## src/rtl/serial_adder.sv

```systemverilog
// Bit-serial unsigned adder: one full-adder stage, LSB first, computes a+b+cin.
// Latency: WIDTH+1 cycles from accept to out_valid; one result per WIDTH+2 cycles.
// Backpressure: in_ready only in IDLE; the result is held in DONE until out_ready.
module serial_adder #(
  parameter int WIDTH = 8
) (
  input  logic             clk,
  input  logic             rst,
  input  logic             in_valid,
  output logic             in_ready,
  input  logic [WIDTH-1:0] a,
  input  logic [WIDTH-1:0] b,
  input  logic             cin,
  output logic             out_valid,
  input  logic             out_ready,
  output logic [WIDTH-1:0] sum,
  output logic             cout
);
  localparam int CW = $clog2(WIDTH);

  typedef enum logic [1:0] {IDLE, SHIFT, DONE} state_t;

  state_t           state, state_nxt;
  logic [WIDTH-1:0] a_sh, b_sh, sum_sh;
  logic             carry;
  logic [CW-1:0]    bit_cnt;
  logic             capture, last_bit, s_bit, c_nxt;

  assign s_bit    = a_sh[0] ^ b_sh[0] ^ carry;
  assign c_nxt    = (a_sh[0] & b_sh[0]) | (a_sh[0] & carry) | (b_sh[0] & carry);
  assign last_bit = (bit_cnt == CW'(WIDTH - 1));

  always_ff @(posedge clk or posedge rst) begin
    if (rst) state <= IDLE;
    else     state <= state_nxt;
  end

  always_comb begin
    state_nxt = state;
    in_ready  = 1'b0;
    out_valid = 1'b0;
    capture   = 1'b0;
    case (state)
      IDLE: begin
        in_ready = 1'b1;
        if (in_valid) begin
          capture   = 1'b1;
          state_nxt = SHIFT;
        end
      end
      SHIFT: begin
        if (last_bit) state_nxt = DONE;
      end
      DONE: begin
        out_valid = 1'b1;
        if (out_ready) state_nxt = IDLE;
      end
      default: state_nxt = IDLE;
    endcase
  end

  // Sum bits enter at the MSB so the first (LSB) result bit ends up at sum[0].
  always_ff @(posedge clk or posedge rst) begin
    if (rst) begin
      a_sh    <= '0;
      b_sh    <= '0;
      sum_sh  <= '0;
      carry   <= 1'b0;
      bit_cnt <= '0;
    end else if (capture) begin
      a_sh    <= a;
      b_sh    <= b;
      sum_sh  <= '0;
      carry   <= cin;
      bit_cnt <= '0;
    end else if (state == SHIFT) begin
      a_sh    <= a_sh >> 1;
      b_sh    <= b_sh >> 1;
      sum_sh  <= {s_bit, sum_sh[WIDTH-1:1]};
      carry   <= c_nxt;
      bit_cnt <= last_bit ? '0 : bit_cnt + CW'(1);
    end
  end

  assign sum  = sum_sh;
  assign cout = carry;

endmodule

```

## config.mk

```make
export PLATFORM = asap7
export DESIGN_NAME = serial_adder
export DESIGN_NICKNAME = d
export VERILOG_FILES = /design/src/rtl/serial_adder.sv
export SDC_FILE = /design/constraint.sdc
export NUM_CORES = 1
export LEC_CHECK = 0
export BUFFER_PORTS_ARGS = -buffer_cell BUFx2_ASAP7_75t_R
export CAP_MARGIN = 0
export CORE_AREA = 3 3 9.4 9.6
export CORNER = BC
export CTS_BUF_LIST = BUFx2_ASAP7_75t_R
export DETAILED_ROUTE_END_ITERATION = 8
export DIE_AREA = 0 0 12.4 12.6
export GPL_TIMING_DRIVEN = 1
export HOLD_SLACK_MARGIN = 3.0
export PLACE_DENSITY = 0.87
export SLEW_MARGIN = 5
export SYNTH_ARGS = -nofsm -noshare
export SYNTH_HDL_FRONTEND = slang
export SYNTH_SLANG_ARGS = --single-unit
```

## constraint.sdc

```tcl
# times in ps, capacitances in fF
create_clock -name clk -period 130 [get_ports clk]
set_input_delay 19.5 -clock clk [delete_from_list [all_inputs] [get_ports clk]]
set_output_delay 19.5 -clock clk [all_outputs]
set_load 10 [all_outputs]
```

Word-level counts from Yosys, hierarchy flattened
Index checks and enable logic that the tools add are counted.
Widths: inputs -> output; s select.
{"block": "op_classes", "add_sub_neg": 1, "eq_ne": 6, "muxes": 19, "n_bitwise": 7, "reduce_logical": 3}
{"op": "$mux 8", "count": 6}
{"op": "$mux 3", "count": 3}
{"op": "$mux 1", "count": 6}
{"op": "$mux 2", "count": 3}
{"op": "$ne 2x2->1 const B", "count": 3}
{"op": "$pmux 2 s3", "count": 1}
{"op": "$add 3x1->3 const B", "count": 1}
{"op": "$and 1x1->1", "count": 3}
{"op": "$eq 3x3->1 const B", "count": 1}
{"op": "$reduce_and 3->1", "count": 1}
{"op": "$eq 2x1->1 const B", "count": 1}
{"op": "$eq 2x2->1 const B", "count": 1}
{"op": "$logic_not 2->1", "count": 1}
{"op": "$or 1x1->1", "count": 2}
{"op": "$reduce_bool 2->1", "count": 1}
{"op": "$xor 1x1->1", "count": 2}
{"block": "totals", "register_bits": 30, "inputBits": 21, "output_inout_bits": 11, "wordCells": 42}

Logic depth before layout (Yosys ltp)
Gate-level depths: netlist of the first run.
{"block": "logic_depth", "depth_word": 5, "ltp_mapped": 5}

Worst setup path after synthesis of the first run
No wires, ideal clock.
{"block": "synth_timing", "path_type": "reg2reg", "startpoint": "register state[0]", "endpoint": "register state[1]", "setup_ps": 15.0, "t_arrival_ps": 141.2, "required_time_ps": 115.0, "path_slack_ps": -26.2, "stages_incl_launch_ff": 5, "synth_period_minus_slack_ps": 156.2, "path_cell_list": "DFFASRHQNx1 -> INVx3 -> BUFx4f -> NOR2x1 -> AO32x1"}
{"block": "synth_via", "elab_chain_len": 3, "word_cells_on_any_way": 8, "cone_classes": "eq/ne: 5; mux: 1; reduce/logical: 2"}
{"element": "start: declaration", "line": "23", "source": "state_t state, state_nxt;"}
{"element": "start signal: assignment", "line": "35", "source": "else state <= state_nxt;"}
{"element": "$eq 2x1->1, or another cell as far along", "line": "43", "source": "case (state)"}
{"element": "$ne 2x2->1 (no source line)"}
{"element": "$reduce_and 3->1 (no source line)"}
Several ways; a longest one is shown, not always the timed one.
A chain may end at the register's enable or synchronous reset.

Worst setup path in the final report of the first run
{"block": "layout_timing", "startpoint": "register state[0]", "endpoint": "output port out_valid"}
{"block": "layout_via", "elab_chain_len": 2}
{"element": "$eq 2x2->1", "line": "43"}
{"element": "$mux 1", "line": "43"}
{"element": "end: declaration", "line": "14", "source": "output logic out_valid,"}
Every way passes these cells.

==> metrics.txt, run 1 <==
result of the run=complete, but fails checks; failing checks=setup timing; setup repair after global routing missed its margin=true; deepest clock path buffer count=2; die footprint=156 sq um; total power draw=approximately 1800 uW; starting density of the core=0.501; level count of the clock H-tree=2; die outline width=roughly 12 um; Slew @ Worst Pin=just under 60 ps; Overflow after GRT=0; worst setup slack before clock tree synthesis=-8.34 ps; startpoint class of the critical path=flop; XOR/XNOR Fraction of Synth Area=0; first-pass iteration count of the detailed router=4; Cells after Synth=~110; area share of the largest cell type after synthesis=0.574; min-delay worst type=input pin to async pin; largest net degree at the start of global routing=23; worst max-slew margin expressed relative to the limit=0.815; root buffer cell=BUFx2_ASAP7_75t_R; Top Family by Delay on Critical Path=flip-flops; most frequent cells in the layout=45 x BUFx2_ASAP7_75t_R, 30 x DFFASRHQNx1_ASAP7_75t_R, 30 x TIEHIx1_ASAP7_75t_R; critical path endpoint=out_valid; number of primary I/O pins=32; highest attainable clock frequency=6320 MHz; worst setup slack for register-to-register paths=-25 ps; count of routing violations after the opening detailed-route iteration=46; Routed Antenna Nets=0; placed inst area=approximately 25 sq um; maximum fanout along the worst path=2; endpoint of the worst register-to-register path=a_sh[2]; Final Hold Slack=between 5 and 6 ps; leading cell types by total area after synthesis=DFFASRHQNx1_ASAP7_75t_R 57%, AO222x2_ASAP7_75t_R 13%, INVx1_ASAP7_75t_R 6.2%, AO32x1_ASAP7_75t_R 5.9%, BUFx6f_ASAP7_75t_R 2.9%; post-CTS clock slew at the launch and capture registers of the worst setup and hold paths=20 ps; largest family of logic cells by synthesized area=compound AO/OA/AOI/OAI gates; final critical delay including setup and external delays=~160 ps; residual DRC count=0; Critical Path Source=state[0]; compound-gate portion of the synthesized area=0.238; static leakage=around 0.015 uW; Worst Path Arrival=between 100 and 150 ps; cell type contributing the most total cell area after synthesis=DFFASRHQNx1_ASAP7_75t_R; most common cell after layout, fill and taps aside=BUFx2_ASAP7_75t_R; power density of the placed cells=around 62000 nW/um^2; average wire length per cell after detail routing=2.04 um; final setup margin=-28.1 ps; Post-Layout Inst Area=between 20 and 30 sq um; chip height=~13 um; largest stage delay on the critical path=between 50 and 60 ps; simple-gate share of the synthesized area=0.0625; final setup violation count=34; vias=about 1600; cell with the largest stage delay on the worst path=DFFASRHQNx1_ASAP7_75t_R; critical path endpoint category=primary output; Skew-Pair Late Insertion Delay=approximately 36 ps; number of sinks handled by clock tree synthesis=30; buffers and inverters on the worst path=3; HPWL after detailed placement=roughly 370 um; share of the clock period used by the worst path=1.22; site row count=23; worst reg2reg path depth=5; portion of the post-synthesis area used by sequential elements=0.574; Unique masters post-synth=21; worst setup skew after layout=roughly 2.5 ps; Via density=a little over 6; fraction of final layout cells with drive strength greater than 1=0.535; total wire length after detailed routing=between 500 and 600 um; clock buffers created by TritonCTS=5; IO Port Bufs=31; Setup CP Type=flop to primary output; Global Route Usage Sum=0.0404; TritonCTS clock tree=done; filler-free cell count of the finished design=about 260; highest ir drop seen on vdd=roughly 16 mV; Floorplan Core Area=39.6 sq um; adder and majority gate portion of the synthesized area=0.0103; required arrival time at the worst endpoint=111 ps; number of pins exceeding their max-slew limit in the final report=0; mapped cell area=19.8 sq um; first-pass GRT wire length=between 800 and 900 um; routability congestion estimate from global placement=0.475; Synth warnings=1; register bit count reported by yosys=30; Syn-to-layout area delta=49.2%; final-stage net count=between 200 and 250; max-cap violation count=0; cell-by-cell trace of the critical path=INVx3 -> BUFx3 -> NOR2x2 -> BUFx6f; average cell area after synthesis=0.174 sq um; vias in the first global route=approximately 1600; Filler Cell Count=around 160; total inserted antenna cells=0; Inst Count DP=about 220; number of gates on the worst path with buffers counted=4; hold violation count in the final report=0; source of the worst register-to-register timing path=state[0]
how the worst min path moves through the flow:
stage	end	slack, ps	depth (start not counted)
after floorplan	b_sh[7]	22	1
after global placement	sum[0]	31	2
after detailed placement	sum[1]	32	2
after CTS	sum[4]	4	3
after global routing	sum[4]	5	3
final	sum[1]	5	3
power breakdown:
group          internal [uW]  total (uW)  switching (uW)  leakage [uW]
clock network           54.5         167             112      0.000250
logic                    528        1070             547        0.0115
registers                495         588            93.3       0.00326
total                   1080        1830             753        0.0150
kinds of logic after synthesis:
kind of cell               Yosys count
DFF                                 30
buffers and inverters               37
adders and majority gates            1
and+or+nand+nor                     11
AOI/OAI and AO/OA                   34
other                                1
flip-flops by register name, summed over array words and instances (netlist names):
register / cells
cout: 1
state: 2
sum: 8
a_sh: 8
b_sh: 8
bit_cnt: 3
metrics by stage:
step | setup TNS (ps) | utilization
final | -653 | 0.747
after detailed placement | -108 | 0.630
after floorplan | -159 | -
after global routing | -760 | 0.747
after CTS | -595 | 0.725
after global placement | -37.3 | 0.630
area by class of cell:
cell class	count	area [sq um]	area share
Clock buffer	5	0.365	0.0123
Clock inverter	1	0.0583	0.00197
Inverter	29	1.43	0.0483
Multi-Input combinational cell	49	6.79	0.230
Sequential cell	30	11.4	0.385
Tap cell	46	1.34	0.0454
Tie cell	30	1.31	0.0444
Timing Repair Buffer	73	6.88	0.233
worst min-delay path, stage by stage:
cell               delay, ps
BUFx2_ASAP7_75t_R         11
BUFx2_ASAP7_75t_R         12
INVx1_ASAP7_75t_R         24
Yosys cell counts:
master	n
DFFASRHQNx1_ASAP7_75t_R	30
INVx1_ASAP7_75t_R	28
AO222x2_ASAP7_75t_R	15
AO32x1_ASAP7_75t_R	10
BUFx6f_ASAP7_75t_R	4
AO21x1_ASAP7_75t_R	3
NOR2x1_ASAP7_75t_R	3
OA21x2_ASAP7_75t_R	3
OAI21x1_ASAP7_75t_R	3
AND2x2_ASAP7_75t_R	2
BUFx3_ASAP7_75t_R	2
OR4x1_ASAP7_75t_R	2
AND2x4_ASAP7_75t_R	1
AND3x4_ASAP7_75t_R	1
BUFx2_ASAP7_75t_R	1
BUFx4f_ASAP7_75t_R	1
FAx1_ASAP7_75t_R	1
INVx3_ASAP7_75t_R	1
NAND2x1_ASAP7_75t_R	1
NOR3x1_ASAP7_75t_R	1
TIEHIx1_ASAP7_75t_R	1
per-layer routing:
layer,routed length (um),GRT usage,vias to the layer above
M1,-,-,586
M4,69,0.0250,32
M3,284,0.0839,135
M2,149,0.0710,884
M6,0,0,0
M7,0,0,-
M5,32,0.0175,0
timing repair:
action	CTS	global route
pin swaps	0	5
hold buffers	20	0
endpoints found under the setup margin	39	40
setup buffers	5	6
cloned	3	1
hold endpoints to repair	26	0
gates resized for setup	42	8
Note: power is estimated with default switching activity, not from simulation.
==> run 2, diff against run 1 <==
Settings changed: TNS_END_PERCENT set to 5.
==> run 2 against run 1 <==
  * The run still ends with setup timing unresolved
  * Total power shrank 4.5%
  * Non-clock buffer count shrank 8
  * Routed wire length shrank 13%
  * Register-to-register slack gained 4 ps
  * Die area is the same
  * Fmax grew 0.26%
  * Utilization shrank 2.7 points
  * First-iteration DRC count shrank 17%
  * Setup slack gained 0.41 ps
  * Final area shrank 3.7%
  * Clock power grew 11%
  * Critical path type unchanged
  * Largest power group unchanged
==> metrics.txt, run 2 (synthesis results as in run 1) <==
Post-Layout Inst Area=28.5 sq um (-3.7%); final setup margin=-27.7 ps (+0.406 ps); final-stage net count=229 (-4.6%); min-delay worst type=input pin to flop; chip height=12.6 um (unchanged); buffers and inverters on the worst path=2 (-1); highest ir drop seen on vdd=17.1 mV (+9.1%); TritonCTS clock tree=done; average wire length per cell after detail routing=1.83 um (-10%); fraction of final layout cells with drive strength greater than 1=0.505 (-0.0298); share of the clock period used by the worst path=1.21 (-0.00312); count of routing violations after the opening detailed-route iteration=38 (-17%); vias in the first global route=1494 (-5.3%); Via density=5.93 (-4.8%); worst reg2reg path depth=5 (unchanged); final setup violation count=38 (+12%); vias=1505 (-8.1%); clock buffers created by TritonCTS=5 (unchanged); largest net degree at the start of global routing=24 (+4.3%); deepest clock path buffer count=2 (unchanged); highest attainable clock frequency=6340 MHz (+0.26%); static leakage=0.0138 uW (-8.1%); level count of the clock H-tree=2 (unchanged); number of gates on the worst path with buffers counted=3 (-1); Overflow after GRT=0 (unchanged); cell with the largest stage delay on the worst path=DFFASRHQNx1_ASAP7_75t_R; largest stage delay on the critical path=51 ps (about the same); power density of the placed cells=61400 nW/um^2 (-0.88%); die outline width=12.4 um (unchanged); startpoint class of the critical path=flop; Global Route Usage Sum=0.0374 (-0.00301); IO Port Bufs=31 (unchanged); hold path depth=3; total power draw=1750 uW (-4.5%); first-pass iteration count of the detailed router=3 (-1); most common cell after layout, fill and taps aside=BUFx2_ASAP7_75t_R; starting density of the core=0.501 (unchanged); placed inst area=24.7 sq um (-0.76%); number of pins exceeding their max-slew limit in the final report=0 (unchanged); post-CTS clock slew at the launch and capture registers of the worst setup and hold paths=21 ps (about the same); required arrival time at the worst endpoint=111 ps (about the same); Floorplan Core Area=39.6 sq um (unchanged); result of the run=complete, but fails checks; worst max-slew margin expressed relative to the limit=0.832 (+0.0163); number of primary I/O pins=32 (unchanged); residual DRC count=0 (unchanged); site row count=23 (unchanged); failing checks=setup timing; Slew @ Worst Pin=53.9 ps (-5.23 ps); Skew-Pair Late Insertion Delay=36 ps (about the same); hold violation count in the final report=0 (unchanged); number of sinks handled by clock tree synthesis=30 (unchanged); Setup CP Type=flop to primary output; HPWL after detailed placement=346 um (-5.5%); final critical delay including setup and external delays=158 ps (-0.406 ps); max-cap violation count=0 (unchanged); routability congestion estimate from global placement=0.469 (-1.3%); maximum fanout along the worst path=2 (unchanged); critical path endpoint category=primary output; first-pass GRT wire length=745 um (-7.5%); most frequent cells in the layout=47 x BUFx2_ASAP7_75t_R, 30 x DFFASRHQNx1_ASAP7_75t_R, 30 x TIEHIx1_ASAP7_75t_R; cell-by-cell trace of the critical path=BUFx3 -> AND2x4 -> BUFx12f; Routed Antenna Nets=0 (unchanged); total inserted antenna cells=0 (unchanged); total wire length after detailed routing=466 um (-13%); Syn-to-layout area delta=43.7%; setup repair after global routing missed its margin=true; root buffer cell=BUFx2_ASAP7_75t_R; Top Family by Delay on Critical Path=flip-flops; worst setup skew after layout=2.58 ps (+0.0895 ps); Worst Path Arrival=138 ps (about the same); die footprint=156 sq um (unchanged)
-- run 2: changes by cell type in the layout (fill, tap and decap cells not counted), sizes merged --
| cell | change |
|---|---|
| BUF | -7 |
| INV | +1 |
| AND2 | -2 |
| AND3 | -1 |
-- run 2: per-stage QoR --
| stage | hold WS (ps) | instances | setup WS, ps | util | setup TNS, ps |
|---|---|---|---|---|---|
| detailed placement | 29.9 | 220 | -6.38 | 0.625 | -110 |
| global placement | 29.0 | 220 | -3.19 | 0.625 | -51.0 |
| CTS | 4.50 | 254 | -27.6 | 0.717 | -481 |
| global route | 3.26 | 254 | -31.8 | 0.720 | -611 |
| finish | 5.02 | 254 | -27.7 | 0.720 | -535 |
| floorplan | 22.4 | 143 | -8.55 | - | -163 |
-- run 2: worst reg2reg max path, stage delays in order, from the launching register on --
cell and delay, ps:
DFFASRHQNx1_ASAP7_75t_R 51, BUFx3_ASAP7_75t_R 18, BUFx3_ASAP7_75t_R 14, AND2x6_ASAP7_75t_R 24
AO21x1_ASAP7_75t_R 18, OA21x2_ASAP7_75t_R 15
-- run 2: final timing paths --
kind / start / endpoint / slack [ps]
max in group asynchronous: rst / b_sh[5] / 69
worst max-delay path: state[0] / in_ready / -28
worst min register to register: bit_cnt[2] / bit_cnt[2] / 45
worst min-delay path: b[7] / b_sh[7] / 5
min in group asynchronous: rst / sum[2] / 15
worst max register to register: state[1] / bit_cnt[1] / -21
-- run 2: cell type report --
type | count | area [sq um]
clock buffers | 6 | 0.437
tie cells | 30 | 1.31
multi-input cells | 46 | 6.36
well taps | 46 | 1.34
inverters | 29 | 1.40
clock inverters | 2 | 0.117
repair buffers | 65 | 6.14
flip-flops and latches | 30 | 11.4
fillers | 184 | 11.1
-- run 2: timing repair --
action / CTS / global route
hold buffers: 21 / 0
resized for setup: 44 / 2
setup endpoints to repair: 39 / 40
setup buffers: 5 / 0
pin swaps: 18 / 9
hold endpoints to repair: 25 / 0
-- run 2: report_power, final --
part / switching [uW] / total [uW] / internal [uW]
Clock: 119 / 186 / 66.3
Sequential: 93.2 / 588 / 494
Combinational: 508 / 974 / 466
Total: 721 / 1750 / 1030
-- run 2: layer usage --
layer	vias up	wire length [um]	GRT usage	part of all wire
M4	35	56	0.0227	0.12
M2	806	130	0.0652	0.28
M5	0	36	0.0200	0.077
M6	0	0	0	0
M1	562	-	-	-
M3	102	243	0.0756	0.52
M7	-	0	0	0
==> run 3, diff against run 2 <==
Settings changed: CORE_AREA 3 3 9.4 9.6 to 1 1 7.4 7.6, DIE_AREA 0 0 12.4 12.6 to 0 0 8.4 8.6.
==> run 3 against run 2 <==
  * The flow still finishes with violations (setup timing)
  * Clock power is 11% lower
  * Clock-buffer cell count down 1
  * Register-to-register slack improved by 2 ps
  * Sequential share of layout area grew 0.23 points
  * Utilization is 3.4 points lower
  * Worst hold slack improved by 2.3 ps
  * Critical endpoint is now out_valid
  * Global-route usage grew 3.7 points
==> metrics.txt, run 3 (synthesis results as in run 1) <==
starting density of the core=0.480 (-0.0209); required arrival time at the worst endpoint=111 ps (about the same); Syn-to-layout area delta=42.9%; site row count=24 (+4.3%); startpoint class of the critical path=flop; Slew @ Worst Pin=53.0 ps (-0.936 ps); number of primary I/O pins=32 (unchanged); Worst Path Arrival=137 ps (about the same); cell-by-cell trace of the critical path=INVx3 -> BUFx6f -> NOR2x2 -> BUFx6f; worst setup skew after layout=2.95 ps (+0.366 ps); largest stage delay on the critical path=51 ps (about the same); Comb power frac=0.564 (+0.007); worst setup slack before clock tree synthesis=-9.88 ps (-3.50 ps); post-CTS clock slew at the launch and capture registers of the worst setup and hold paths=20 ps (about the same); first-pass iteration count of the detailed router=4 (+1); IO Port Bufs=31 (unchanged); residual DRC count=0 (unchanged); max-cap violation count=0 (unchanged); worst max-slew margin expressed relative to the limit=0.834 (+0.00293); first-pass GRT wire length=672 um (-9.8%); deepest clock path buffer count=2 (unchanged); die outline width=8.40 um (-32%); sequential standard cell area=11.4 sq um (unchanged); highest ir drop seen on vdd=10.1 mV (-41%); largest net degree at the start of global routing=24 (unchanged); clock buffers created by TritonCTS=5 (unchanged); share of power burned in registers=0.340 (+0.004); power spent charging and discharging nets=712 uW (-1.3%); number of sinks handled by clock tree synthesis=30 (unchanged); part of the total power dissipated in the clock network=0.097 (-0.009); failing checks=setup timing; switching part of the total=0.414 (+0.00102); Filler Cell Count=185 (+0.54%); area of combinational cells with multiple inputs=6.36 sq um (unchanged); die footprint=72.2 sq um (-54%); cell with the largest stage delay on the worst path=DFFASRHQNx1_ASAP7_75t_R; Final Hold Slack=7.31 ps (+2.29 ps); share of the clock period used by the worst path=1.21 (-0.00647); Global Route Usage Sum=0.0740 (+0.0366); Overflow after GRT=0 (unchanged); Routed Antenna Nets=0 (unchanged); chip height=8.60 um (-32%); final core utilization=0.686 (-0.0339); TritonCTS clock tree=done; Floorplan Core Area=41.3 sq um (+4.3%); number of pins exceeding their max-slew limit in the final report=0 (unchanged); static leakage=0.0135 uW (-2.1%); Via density=6.15 (+3.7%); Setup CP Type=flop to primary output; final critical delay including setup and external delays=157 ps (-0.841 ps); HPWL after detailed placement=283 um (-18%); total inserted antenna cells=0 (unchanged); vias=1561 (+3.7%); most used cell, CP=BUFx6f_ASAP7_75t_R; highest attainable clock frequency=6370 MHz (+0.54%); vias in the first global route=1500 (+0.40%); final-stage net count=229 (unchanged); Skew-Pair Late Insertion Delay=36 ps (about the same); Post-Layout Inst Area=28.3 sq um (-0.56%); most common cell after layout, fill and taps aside=BUFx2_ASAP7_75t_R; setup repair after global routing missed its margin=true; root buffer cell=BUFx2_ASAP7_75t_R; final setup violation count=34 (-11%); average wire length per cell after detail routing=1.61 um (-12%); total power draw=1720 uW (-1.5%); maximum fanout along the worst path=2 (unchanged); power density of the placed cells=60800 nW/um^2 (-0.94%); min-delay worst type=input pin to flop; level count of the clock H-tree=2 (unchanged); critical path endpoint category=primary output; final setup margin=-26.9 ps (+0.841 ps); most frequent cells in the layout=46 x BUFx2_ASAP7_75t_R, 30 x DFFASRHQNx1_ASAP7_75t_R, 30 x TIEHIx1_ASAP7_75t_R; total wire length after detailed routing=409 um (-12%); fraction of final layout cells with drive strength greater than 1=0.500 (-0.00481); count of routing violations after the opening detailed-route iteration=49 (+29%); result of the run=complete, but fails checks; routability congestion estimate from global placement=0.483 (+3.0%); internal power contribution=1010 uW (-1.7%); hold violation count in the final report=0 (unchanged); placed inst area=24.8 sq um (+0.24%)
run 3: area by class of cell:
class,instances,share of cell area
Sequential cell,30,0.402
Multi-Input combinational cell,46,0.225
Timing Repair Buffer,65,0.214
Inverter,29,0.0494
Tap cell,48,0.0494
Tie cell,30,0.0463
Clock buffer,5,0.0129
Clock inverter,1,0.00206
run 3: stage by stage:
stage | std cells | TNS [ps]
floorplan | 143 | -163
global placement | 222 | -21.1
detailed placement | 222 | -53.5
CTS | 254 | -466
global route | 254 | -639
finish | 254 | -517
run 3: power groups by stage:
stage / combinational (uW) / clock (uW) / sequential [uW]
final: 970 / 166 / 585
after global routing: 997 / 174 / 592
after CTS: 956 / 164 / 580
after detailed placement: 811 / 0 / 590
after global placement: 793 / 0 / 586
after floorplan: 723 / 0 / 566
run 3: timing repair:
item	4_1_cts	5_1_grt
gates resized for setup	39	5
pin swaps	27	3
setup buffers	5	0
hold endpoints to repair	25	0
hold buffers	21	0
cloned	0	0
setup endpoints to repair	40	40
run 3: path summary, 6_finish.rpt:
path	startpoint	to	slack, ps	depth (start not counted)
setup / recovery	state[0]	out_valid	-27	4
setup reg to reg	state[0]	a_sh[6]	-19	4
hold / removal	b[7]	b_sh[7]	7	3
max in group asynchronous	rst	b_sh[4]	66	5
min in group asynchronous	rst	sum[5]	16	4
hold reg to reg	bit_cnt[2]	bit_cnt[2]	42	1
run 3: routing by layer:
metal	track usage	vias up	wire length (um)
M7	0	-	0
M6	0	0	0
M5	0.0391	0	26
M4	0.0308	36	42
M3	0.146	115	213
M2	0.147	850	126
M1	-	560	-
run 3: worst max-delay path: cells and delay by family (launching register included):
family / cells / cell delay, ps
buf+inv: 3 / 39
simple gates: 1 / 8
flops: 1 / 51
